--- config.mk ---
export PLATFORM = asap7
export DESIGN_NAME = pwm_peripheral
export DESIGN_NICKNAME = d
export VERILOG_FILES = /design/src/rtl/pwm_pkg.sv /design/src/rtl/pwm_timebase.sv /design/src/rtl/pwm_peripheral.sv
export SDC_FILE = /design/constraint.sdc
export NUM_CORES = 1
export LEC_CHECK = 0
export BUFFER_PORTS_ARGS = -buffer_cell BUFx2_ASAP7_75t_R
export CORE_ASPECT_RATIO = 0.6
export CORE_MARGIN = 0.75
export CORE_UTILIZATION = 57
export CORNER = BC
export DETAILED_ROUTE_END_ITERATION = 12
export PLACE_DENSITY = 0.86
export REMOVE_ABC_BUFFERS = 1
export SLEW_MARGIN = 20
export SYNTH_ARGS = -nofsm -noshare
export SYNTH_HDL_FRONTEND = slang
export SYNTH_SLANG_ARGS = --single-unit
--- constraint.sdc ---
# times in ps, capacitances in fF
create_clock -name clk -period 630 [get_ports clk]
set_input_delay 126 -clock clk [delete_from_list [all_inputs] [get_ports clk]]
set_output_delay 126 -clock clk [all_outputs]
set_load 2 [all_outputs]
--- src/rtl/pwm_pkg.sv ---
// Shared constants and helpers for the PWM peripheral.
package pwm_pkg;

   localparam int PWM_BITS = 8;
   localparam int NUM_CH = 16;
   localparam logic [PWM_BITS-1:0] DUTY_FULL = 8'hFF;

   // Prescaler register width; never narrower than one bit, even for CLK_DIV=1.
   function automatic int presc_width(input int clk_div);
      return (clk_div <= 2) ? 1 : $clog2(clk_div);
   endfunction

endpackage

--- src/rtl/pwm_timebase.sv ---
// Shared PWM timebase: prescaler, 8-bit period counter and period-aligned duty shadow.
module pwm_timebase
   import pwm_pkg::*;
#(
   parameter int CLK_DIV = 13
) (
   input  logic                clk,
   input  logic                rst,
   input  logic [PWM_BITS-1:0] pwm_duty_cycle,
   output logic                pwm_raw,
   output logic                wrap
);

   localparam int PW = presc_width(CLK_DIV);
   localparam logic [PW-1:0] PRESC_LAST = PW'(CLK_DIV - 1);

   logic [PW-1:0]       presc_q, presc_d;
   logic [PWM_BITS-1:0] cnt_q, cnt_d;
   logic [PWM_BITS-1:0] duty_active_q, duty_active_d;
   logic                tick;

   always_comb begin
      tick          = (presc_q == PRESC_LAST);
      presc_d       = tick ? '0 : presc_q + PW'(1);
      cnt_d         = tick ? cnt_q + 8'd1 : cnt_q;
      wrap          = tick && (cnt_q == '1);
      // Duty is only swapped at the period boundary so a period is never cut short.
      duty_active_d = wrap ? pwm_duty_cycle : duty_active_q;
      // Full-scale duty must stay high through count 255 as well.
      pwm_raw       = (duty_active_q == DUTY_FULL) || (cnt_q < duty_active_q);
   end

   always_ff @(posedge clk) begin
      if (rst) begin
         presc_q       <= '0;
         cnt_q         <= '0;
         duty_active_q <= '0;
      end else begin
         presc_q       <= presc_d;
         cnt_q         <= cnt_d;
         duty_active_q <= duty_active_d;
      end
   end

endmodule

--- src/rtl/pwm_peripheral.sv ---
// 16-pin PWM peripheral: each pin is off, static high, or the shared PWM waveform.
module pwm_peripheral
   import pwm_pkg::*;
#(
   parameter int CLK_DIV = 13
) (
   input  logic       clk,
   input  logic       rst,
   input  logic [7:0] en_reg_out_7_0,
   input  logic [7:0] en_reg_out_15_8,
   input  logic [7:0] en_reg_pwm_7_0,
   input  logic [7:0] en_reg_pwm_15_8,
   input  logic [7:0] pwm_duty_cycle,
   output logic [7:0] out_7_0,
   output logic [7:0] out_15_8,
   output logic       period_start
);

   logic              pwm_raw;
   logic              wrap;
   logic [NUM_CH-1:0] en_out;
   logic [NUM_CH-1:0] en_pwm;
   logic [NUM_CH-1:0] pins_q, pins_d;
   logic              period_start_q, period_start_d;

   pwm_timebase #(
      .CLK_DIV(CLK_DIV)
   ) u_timebase (
      .clk           (clk),
      .rst           (rst),
      .pwm_duty_cycle(pwm_duty_cycle),
      .pwm_raw       (pwm_raw),
      .wrap          (wrap)
   );

   always_comb begin
      en_out         = {en_reg_out_15_8, en_reg_out_7_0};
      en_pwm         = {en_reg_pwm_15_8, en_reg_pwm_7_0};
      // Enabled pins follow the waveform in PWM mode, otherwise sit high.
      pins_d         = en_out & (~en_pwm | {NUM_CH{pwm_raw}});
      period_start_d = wrap;
   end

   always_ff @(posedge clk) begin
      if (rst) begin
         pins_q         <= '0;
         period_start_q <= 1'b0;
      end else begin
         pins_q         <= pins_d;
         period_start_q <= period_start_d;
      end
   end

   assign out_7_0      = pins_q[7:0];
   assign out_15_8     = pins_q[15:8];
   assign period_start = period_start_q;

endmodule

==> results of run 1 <==
==> power groups by stage <==
stage	combinational (mW)	clock [mW]	sequential [mW]
CTS	0.0207	0.0481	0.0915
detailed placement	0.0207	0	0.0950
finish	0.0206	0.0478	0.0915
floorplan	0.0119	0	0.0949
global placement	0.0204	0	0.0950
global route	0.0217	0.0515	0.0917
==> metrics by stage <==
step,setup WS [ps],power (mW),util
2_1_floorplan,366.5,0.1068,-
3_3_place_gp,327.1,0.1154,0.6893
3_5_place_dp,325.3,0.1157,0.6893
4_1_cts,372.3,0.1603,0.7029
5_1_grt,363.7,0.1649,0.7029
6_report,369.5,0.1599,0.7029
==> sequential cells by signal (all words and copies together), names as in the netlist <==
| signal | count |
|---|---|
| period_start | 1 |
| u_timebase.presc_q | 4 |
| u_timebase.duty_active_q | 8 |
| u_timebase.cnt_q | 8 |
| pins_q | 16 |
==> critical path, delay by kind of cell, from the launching register on <==
| family | cells | cell delay, ps |
|---|---|---|
| AO/OA/AOI/OAI | 1 | 22 |
| buffers and inverters | 1 | 11 |
| flip-flops | 1 | 64 |
| AND/OR/NAND/NOR | 3 | 147 |
==> layout by cell type (no fill, tap or decap), types with 2 or more instances in the layout <==
master    instances
NAND2x1          25
AO22x1            3
BUFx2            64
AND2x2            6
XNOR2x2           4
OA211x2          11
AND3x1            5
AOI22x1           2
XOR2x2            3
INVx1            29
OAI21x1          21
AOI21x1           2
OR2x2            19
OR4x2             2
AO21x1           18
OR3x4             4
DFFHQNx1         37
OR5x1             4
==> worst max path at each step <==
stage	endpoint	slack, ps	cells after the start
floorplan	u_timebase.duty_active_q[0]$_SDFFE_PP0P_	367	2
global placement	u_timebase.duty_active_q[5]$_SDFFE_PP0P_	327	3
detailed placement	u_timebase.duty_active_q[5]$_SDFFE_PP0P_	325	3
CTS	pins_q[7]$_SDFF_PP0_	372	5
global route	u_timebase.duty_active_q[6]$_SDFFE_PP0P_	364	5
finish	u_timebase.duty_active_q[6]$_SDFFE_PP0P_	369	5
==> per-layer routing <==
metal / up-vias / global-route usage / wire length, um
M4: 47 / 0.04027 / 44
M7: - / 0 / 0
M2: 1029 / 0.1891 / 189
M3: 111 / 0.1467 / 199
M6: 0 / 0 / 0
M1: 817 / - / -
M5: 0 / 0.04420 / 34
==> cell families after synthesis <==
kind of cell | after synthesis | share of synthesized area
AND/OR/NAND/NOR | 69 | 0.2319
flip-flops | 37 | 0.3901
buffers and inverters | 43 | 0.09594
XOR/XNOR | 7 | 0.04059
AO/OA/AOI/OAI | 60 | 0.2414
==> area by class of cell <==
class                           instances  area [um^2]
Clock buffer                            7       0.5540
Clock inverter                          1      0.07290
Fill cell                             248        13.66
Inverter                               30        1.356
Multi-Input combinational cell        136        14.22
Sequential cell                        37        10.79
Tap cell                               38        1.108
Timing Repair Buffer                   58        4.228
==> results.json, run 1 <==
{
  "status": "finished clean",
  "finalWorstPathRequiredPeriod_ps": 260.5,
  "syn_inst": 216,
  "yosysWarnings": 1,
  "r2r-start": "u_timebase.presc_q[0]$_SDFF_PP0_",
  "hold_class": "flip-flop to flip-flop",
  "rrSetupSlack_ps": 369,
  "initial_core_util": 0.6015,
  "ir_drop_v": 0.002017,
  "path_max_fanout": 17,
  "via_per_inst": 6.528,
  "ys_seq_area_frac": 0.3901,
  "drv_slew": 0,
  "grt_max_degree": 36,
  "worstSetupEndpointType": "flip-flop",
  "root_buffer": "BUFx2",
  "ctsResizeCount": 0,
  "synth_area_leaders": "DFFHQNx1, OAI21x1, NAND2x1",
  "synthFlopType": "DFFHQNx1",
  "whs_ps": 51.50,
  "p_int_mw": 0.1189,
  "powerDensity_nw_per_um2": 4946,
  "dr.pass1.iters": 2,
  "place_congestion": 0.5422,
  "ant_nets": 0,
  "drt-initial-drc-count": 70,
  "io_pins": 59,
  "ys_seq_elements": 37,
  "grt-ovfl-total": 0,
  "synth.avg_cell_area_um2": 0.1280,
  "setup_tns_ps": 0,
  "antenna_cells": 0,
  "yosys.area.top_type": "DFFHQNx1",
  "crit_type": "flip-flop to flip-flop",
  "place_area_um2": 31.70,
  "netlist-cell-type-count": 29,
  "synth-async-reset-ratio": 0,
  "fin_nets": 310,
  "rsz0062_at_grt": "no",
  "cts_tree": "done",
  "crit_slowest_cell": "OR5x1",
  "path_common_cell": "OR5x1",
  "core.rowCount": 19,
  "grt_usage": 0.08471,
  "r2r_end": "u_timebase.duty_active_q[6]$_SDFFE_PP0P_",
  "switching_share": 0.2559,
  "p_comb_frac": 0.129,
  "stdcell_count": 307,
  "clk_latency_ps": 39,
  "whs_endpoint": "u_timebase.cnt_q[1]$_SDFFE_PP0P_",
  "critPathLaunch": "u_timebase.presc_q[0]$_SDFF_PP0_",
  "drive_gt1_frac": 0.4387,
  "cts-buffers-inserted": 5,
  "synth_commonest_cells": "DFFHQNx1, INVx1, NAND2x1",
  "hold_viol_final": 0,
  "p_seq_frac": 0.572,
  "die_h_um": 6.895,
  "vias": 2004,
  "setup_viol": 0,
  "relSlewSlack": 0.3480,
  "clk_pin_slew_ps": 26,
  "path_cells": "INVx4, OR5x1, OR5x1, NAND2x1, OA211x2",
  "whs_path_depth": 2,
  "port_buffers": 58,
  "max-clock-path-buffers": 2,
  "wire_per_inst_um": 1.521,
  "pwr-share-clk": 0.299,
  "grt_pass1_wl_um": 790,
  "min_from": "u_timebase.cnt_q[1]$_SDFFE_PP0P_",
  "worst_slew_pin_slew_ps": 208.6,
  "post-route-drc-count": 0,
  "fmax_mhz": 3838,
  "synth.top_cell.area_share": 0.3901,
  "netSwitchingPower_mw": 0.04092,
  "netlist_area_um2": 27.66,
  "postCtsHoldBufs": 0,
  "cts_setup_buffers": 0,
  "area_growth_pct": 16.87,
  "startpoint_type": "flip-flop",
  "dp.cells": 299,
  "htreeDepth": 2,
  "p_leak_nw": 20.90,
  "min_period_over_period": 0.4136,
  "die_area_um2": 72.34,
  "core_area_um2": 45.99,
  "fin_skew_ps": 3.612,
  "hpwl_um": 359,
  "reg2reg_depth": 5,
  "drt-total-wl_um": 467,
  "cp.arrival_ps": 291,
  "finish.instance_area_um2": 32.32,
  "cts_sinks": 37,
  "synth_most_common_cell": "DFFHQNx1",
  "die_w_um": 10.49,
  "required_ps": 661,
  "maxCapViolations": 0,
  "grt_pass1_vias": 1951,
  "cp_slowest_stage_delay_ps": 77
}
Power figures use the tool's default switching activity.
==> run 2, diff against run 1 <==
--- a/config.mk
+++ b/config.mk
@@ -8,10 +8,10 @@
 export BUFFER_PORTS_ARGS = -buffer_cell BUFx2_ASAP7_75t_R
 export CORE_ASPECT_RATIO = 0.6
 export CORE_MARGIN = 0.75
-export CORE_UTILIZATION = 57
+export CORE_UTILIZATION = 48
 export CORNER = BC
 export DETAILED_ROUTE_END_ITERATION = 12
-export PLACE_DENSITY = 0.86
+export PLACE_DENSITY = 0.78
 export REMOVE_ABC_BUFFERS = 1
 export SLEW_MARGIN = 20
 export SYNTH_ARGS = -nofsm -noshare
==> constraint.sdc (replaced) <==
# times in ps, capacitances in fF
create_clock -name clk -period 210 [get_ports clk]
set_input_delay 42 -clock clk [delete_from_list [all_inputs] [get_ports clk]]
set_output_delay 42 -clock clk [all_outputs]
set_load 2 [all_outputs]
==> run 2 against run 1 <==
Non-clock buffer count increased by 13; final area increased by 4.2%; sequential share of layout area decreased by 1.4 points; hold slack got worse by 40 ps; register-to-register slack got worse by 360 ps; wire length increased by 3.4%; count of clock-buffer cells in the layout unchanged; global-route usage decreased by 1.1 points; largest cell class unchanged.
==> results.json, run 2 (synthesized netlist as in run 1, its figures left out) <==
{
  "port_buffers": 58,
  "wl_m4_um": 48,
  "hpwl_um": 386.8,
  "r2r-start": "u_timebase.presc_q[0]$_SDFF_PP0_",
  "worstSetupEndpointType": "flip-flop",
  "via_per_inst": 6.387,
  "cp.arrival_ps": 235,
  "grt_max_degree": 36,
  "ir_drop_v": 0.005942,
  "finalWorstPathRequiredPeriod_ps": 204.8,
  "multi_input_area_um2": 14.23,
  "powerDensity_nw_per_um2": 14050,
  "antenna_cells": 0,
  "largest_register_ffs": 16,
  "p_comb_frac": 0.140,
  "fmax_mhz": 4884,
  "r2r_end": "u_timebase.duty_active_q[3]$_SDFFE_PP0P_",
  "die_h_um": 7.379,
  "vias": 2063,
  "rsz0062_at_grt": "no",
  "final_common_cell": "BUFx2",
  "htreeDepth": 2,
  "whs_ps": 11.98,
  "setup_viol": 0,
  "whs_path_depth": 2,
  "postCtsHoldBufs": 0,
  "status": "finished clean",
  "p_leak_nw": 23.02,
  "rrSetupSlack_ps": 5,
  "hold_class": "input pin to flip-flop",
  "reg_top3": "pins_q (16), u_timebase.cnt_q (8), u_timebase.duty_active_q (8)",
  "io_pins": 59,
  "power.total_mw": 0.4734,
  "final_cell_mix": "BUFx2, DFFHQNx1, INVx1",
  "route.m3.wl_um": 207,
  "top_register": "pins_q",
  "grt_usage": 0.07421,
  "whs_endpoint": "period_start$_SDFF_PP0_",
  "cts_sinks": 37,
  "netSwitchingPower_mw": 0.1174,
  "die_area_um2": 83.38,
  "p_seq_frac": 0.575,
  "drt-initial-drc-count": 23,
  "ant_nets": 0,
  "drt-m2-wl_um": 200,
  "startpoint_type": "flip-flop",
  "dr.pass1.iters": 4,
  "p_int_mw": 0.3560,
  "hold_viol_final": 0,
  "pwr-share-clk": 0.285,
  "maxCapViolations": 0,
  "post-route-drc-count": 0,
  "core.rowCount": 21,
  "drive_gt1_frac": 0.4662,
  "switching_share": 0.2480,
  "required_ps": 240,
  "max-clock-path-buffers": 2,
  "worst_slew_pin_slew_ps": 56.96,
  "fin_nets": 323,
  "area_growth_pct": 21.83,
  "wire_per_inst_um": 1.495,
  "fillCellCount": 301,
  "reg2reg_depth": 6,
  "die_w_um": 11.30,
  "drv_slew": 0,
  "grt-ovfl-total": 0,
  "path_max_fanout": 17,
  "drt-total-wl_um": 483,
  "root_buffer": "BUFx2",
  "fin_skew_ps": 3.274,
  "core_area_um2": 55.42,
  "clk_pin_slew_ps": 23,
  "cts_tree": "done",
  "min_from": "rst",
  "grt_pass1_wl_um": 778,
  "grt_pass1_vias": 1878,
  "critPathLaunch": "u_timebase.presc_q[0]$_SDFF_PP0_",
  "relSlewSlack": 0.8220,
  "cts-buffers-inserted": 5,
  "min_period_over_period": 0.9750,
  "crit_type": "flip-flop to flip-flop",
  "clk_latency_ps": 38,
  "initial_core_util": 0.4991,
  "seq_area_um2": 10.79,
  "place_congestion": 0.5088
}
==> run 2: cell count changes in the layout (fill, tap and decap cells not counted) <==
cell    before  now
BUFx3        0   10
BUFx6f       0    3
OR5x1        4    3
INVx3        1    0
OR5x2        0    1
==> run 2: what timing repair did <==
action	CTS	global route
setup buffers	0	1
gates resized for setup	0	1
setup endpoints to repair	0	8
==> run 2: metrics by stage <==
stage | setup TNS [ps] | cell area [um^2] | setup slack (ps) | util | cells
final | 0 | 33.69 | 5.243 | 0.6080 | 323
after global routing | 0 | 33.69 | 0.2391 | 0.6080 | 323
after CTS | 0 | 33.59 | 2.391 | 0.6062 | 322
after detailed placement | 0 | 33.04 | 0.6552 | 0.5962 | 315
after global placement | 0 | 33.04 | 3.536 | 0.5962 | 315
after floorplan | -230.8 | 26.36 | -28.52 | - | 203
==> run 2: how the worst max path moves through the flow <==
| stage | to | slack, ps | depth (start not counted) |
|---|---|---|---|
| after floorplan | u_timebase.duty_active_q[0]$_SDFFE_PP0P_ | -29 | 5 |
| after global placement | u_timebase.duty_active_q[2]$_SDFFE_PP0P_ | 4 | 6 |
| after detailed placement | u_timebase.duty_active_q[2]$_SDFFE_PP0P_ | 0.7 | 6 |
| after CTS | u_timebase.duty_active_q[3]$_SDFFE_PP0P_ | 2 | 6 |
| after global routing | u_timebase.duty_active_q[3]$_SDFFE_PP0P_ | 0.2 | 6 |
| final | u_timebase.duty_active_q[3]$_SDFFE_PP0P_ | 5 | 6 |
==> run 2: metal layers <==
layer,global-route usage,vias to the layer above,share of wire
M1,-,842,-
M2,0.1742,1055,0.41
M3,0.1330,124,0.43
M4,0.03487,42,0.099
M5,0.02137,0,0.056
M6,0,0,0
M7,0,-,0
==> run 2: area by class of cell <==
type | count | area share
multi-input combinational | 136 | 0.4223
sequential | 37 | 0.3202
timing repair buffer | 71 | 0.1644
inverter | 30 | 0.04024
tap | 42 | 0.03635
clock buffer | 7 | 0.01644
==> run 2: worst max-delay path, stage by stage, from the launching register on <==
cell	delay, ps
DFFHQNx1	49
INVx4	8
OR5x2	48
OR5x1	38
BUFx6f	20
NAND2x1	9
OA211x2	20
==> run 2: power by group through the flow <==
stage               clock network, mW  registers (mW)  logic [mW]
finish                          0.135           0.272      0.0662
global route                    0.143           0.273      0.0694
global placement                    0           0.283      0.0658
detailed placement                  0           0.283      0.0666
floorplan                           0           0.285      0.0357
CTS                             0.136           0.272      0.0667
==> run 3, diff against run 2 <==
--- a/config.mk
+++ b/config.mk
@@ -7,9 +7,10 @@
 export LEC_CHECK = 0
 export BUFFER_PORTS_ARGS = -buffer_cell BUFx2_ASAP7_75t_R
 export CORE_ASPECT_RATIO = 0.6
-export CORE_MARGIN = 0.75
+export CORE_MARGIN = 0.5
 export CORE_UTILIZATION = 48
 export CORNER = BC
+export CTS_CLUSTER_DIAMETER = 40
 export DETAILED_ROUTE_END_ITERATION = 12
 export PLACE_DENSITY = 0.78
 export REMOVE_ABC_BUFFERS = 1
==> run 3 against run 2 <==
Register-to-register slack improved by 8 ps; first-iteration DRC count increased to 2.7 times the previous value; hold slack got worse by 0.44 ps; via count decreased by 4.2%; count of clock-buffer cells in the layout decreased by 1; combinational power about the same; non-clock buffer count decreased by 2; utilization increased by 0.23 points; worst setup slack improved by 7.6 ps; final cell count decreased by 0.31%; critical endpoint is now pins_q[14]$_SDFF_PP0_.
==> results.json, run 3 (synthesized netlist as in run 1, its figures left out) <==
{
  "vias": 1976,
  "worst_slew_pin_slew_ps": 78.75,
  "place_congestion": 0.4950,
  "antenna_cells": 0,
  "netSwitchingPower_mw": 0.1254,
  "port_buffers": 58,
  "hold_viol_final": 0,
  "finish.instance_area_um2": 33.64,
  "grt_max_degree": 36,
  "fin_skew_ps": 3.531,
  "stdcell_count": 322,
  "grt_pass1_wl_um": 776,
  "grt-busiest-layer": "M2",
  "core_area_um2": 55.11,
  "status": "finished clean",
  "crit_type": "flip-flop to flip-flop",
  "ant_nets": 0,
  "final_cell_mix": "BUFx2, DFFHQNx1, INVx1",
  "wire_per_inst_um": 1.438,
  "fin_nets": 321,
  "rrSetupSlack_ps": 13,
  "use_m3": 0.1444,
  "setup_viol": 0,
  "fillCellCount": 272,
  "area_growth_pct": 21.61,
  "p_comb_frac": 0.132,
  "cts_sinks": 37,
  "final_common_cell": "BUFx2",
  "drt-total-wl_um": 463,
  "crit_slowest_cell": "DFFHQNx1",
  "die_h_um": 6.879,
  "min_period_over_period": 0.9387,
  "worstSetupEndpointType": "flip-flop",
  "drt-initial-drc-count": 63,
  "cp.arrival_ps": 224,
  "rsz0062_at_grt": "no",
  "die_w_um": 10.80,
  "clk_latency_ps": 39,
  "path_max_fanout": 16,
  "drv_slew": 0,
  "powerDensity_nw_per_um2": 14910,
  "largest_register_ffs": 16,
  "fmax_mhz": 5073,
  "dr.pass1.iters": 3,
  "place_area_um2": 32.89,
  "grt_usage": 0.08133,
  "required_ps": 237,
  "multi_input_area_um2": 14.22,
  "grtUsagem2": 0.1984,
  "drive_gt1_frac": 0.4607,
  "p_int_mw": 0.3760,
  "io_pins": 59,
  "cts-buffers-inserted": 5,
  "p_seq_frac": 0.544,
  "reg_top3": "pins_q (16), u_timebase.cnt_q (8), u_timebase.duty_active_q (8)",
  "seq_area_um2": 10.79,
  "root_buffer": "BUFx2",
  "startpoint_type": "flip-flop",
  "via_per_inst": 6.137,
  "grt_pass1_vias": 1914,
  "hold_class": "input pin to flip-flop",
  "die_area_um2": 74.29,
  "ctsResizeCount": 0,
  "switching_share": 0.2500,
  "maxCapViolations": 0,
  "htreeDepth": 2,
  "grt-ovfl-total": 0,
  "cp_slowest_stage_delay_ps": 55,
  "path_cells": "XNOR2x2, OA21x2, AO32x1, OR2x2, OAI21x1",
  "use_m4": 0.03305,
  "top_register": "pins_q",
  "finalWorstPathRequiredPeriod_ps": 197.1,
  "cts_tree": "done",
  "pwr-share-clk": 0.325,
  "max-clock-path-buffers": 2,
  "clk_pin_slew_ps": 26,
  "postCtsHoldBufs": 0,
  "initial_core_util": 0.5019,
  "ir_drop_v": 0.007182,
  "p_leak_nw": 22.76,
  "core.rowCount": 21,
  "hpwl_um": 364.2,
  "dp.cells": 314,
  "post-route-drc-count": 0,
  "cts_setup_buffers": 0,
  "relSlewSlack": 0.7539
}
==> run 3: final timing paths <==
kind / startpoint / to / cells after the start
worst max-delay path: u_timebase.cnt_q[7]$_SDFFE_PP0P_ / pins_q[14]$_SDFF_PP0_ / 5
worst min-delay path: rst / period_start$_SDFF_PP0_ / 2
worst max register to register: u_timebase.cnt_q[7]$_SDFFE_PP0P_ / pins_q[14]$_SDFF_PP0_ / 5
worst min register to register: u_timebase.cnt_q[5]$_SDFFE_PP0P_ / u_timebase.cnt_q[5]$_SDFFE_PP0P_ / 2
==> run 3: critical path: cells and delay by family, from the launching register on <==
kind            cells  cell delay [ps]
xor+xnor            1               30
simple gates        1               29
compound gates      3               67
flops               1               55
==> run 3: area by class of cell <==
cell class,instances,share of cell area
Inverter,30,0.04031
Clock buffer,6,0.01777
Tap cell,42,0.03641
Clock inverter,2,0.004335
Timing Repair Buffer,69,0.1578
Sequential cell,37,0.3208
Multi-Input combinational cell,136,0.4226
==> run 3: power groups by stage <==
stage	logic, mW	registers (mW)	clock network (mW)
after CTS	0.0665	0.273	0.163
after global routing	0.0692	0.273	0.171
final	0.0661	0.273	0.163
after floorplan	0.0357	0.285	0
after global placement	0.0658	0.283	0
after detailed placement	0.0663	0.283	0
==> run 3: per-stage QoR <==
| stage | TNS, ps | hold WS (ps) | setup slack [ps] | util | total power, mW |
|---|---|---|---|---|---|
| after floorplan | -230.8 | 38.40 | -28.52 | - | 0.3203 |
| after global placement | 0 | 53.25 | 17.09 | 0.5968 | 0.3488 |
| after detailed placement | 0 | 52.75 | 13.34 | 0.5968 | 0.3494 |
| after global routing | 0 | 10.01 | 9.021 | 0.6103 | 0.5132 |
| after CTS | 0 | 11.16 | 13.93 | 0.6103 | 0.5024 |
| final | 0 | 11.54 | 12.87 | 0.6103 | 0.5014 |
==> run 3: per-layer routing <==
metal,share of wire,routed length (um),up-vias
M1,-,-,839
M2,0.43,198,986
M3,0.42,196,114
M4,0.11,49,37
M5,0.041,19,0
M6,0,0,0
M7,0,0,-
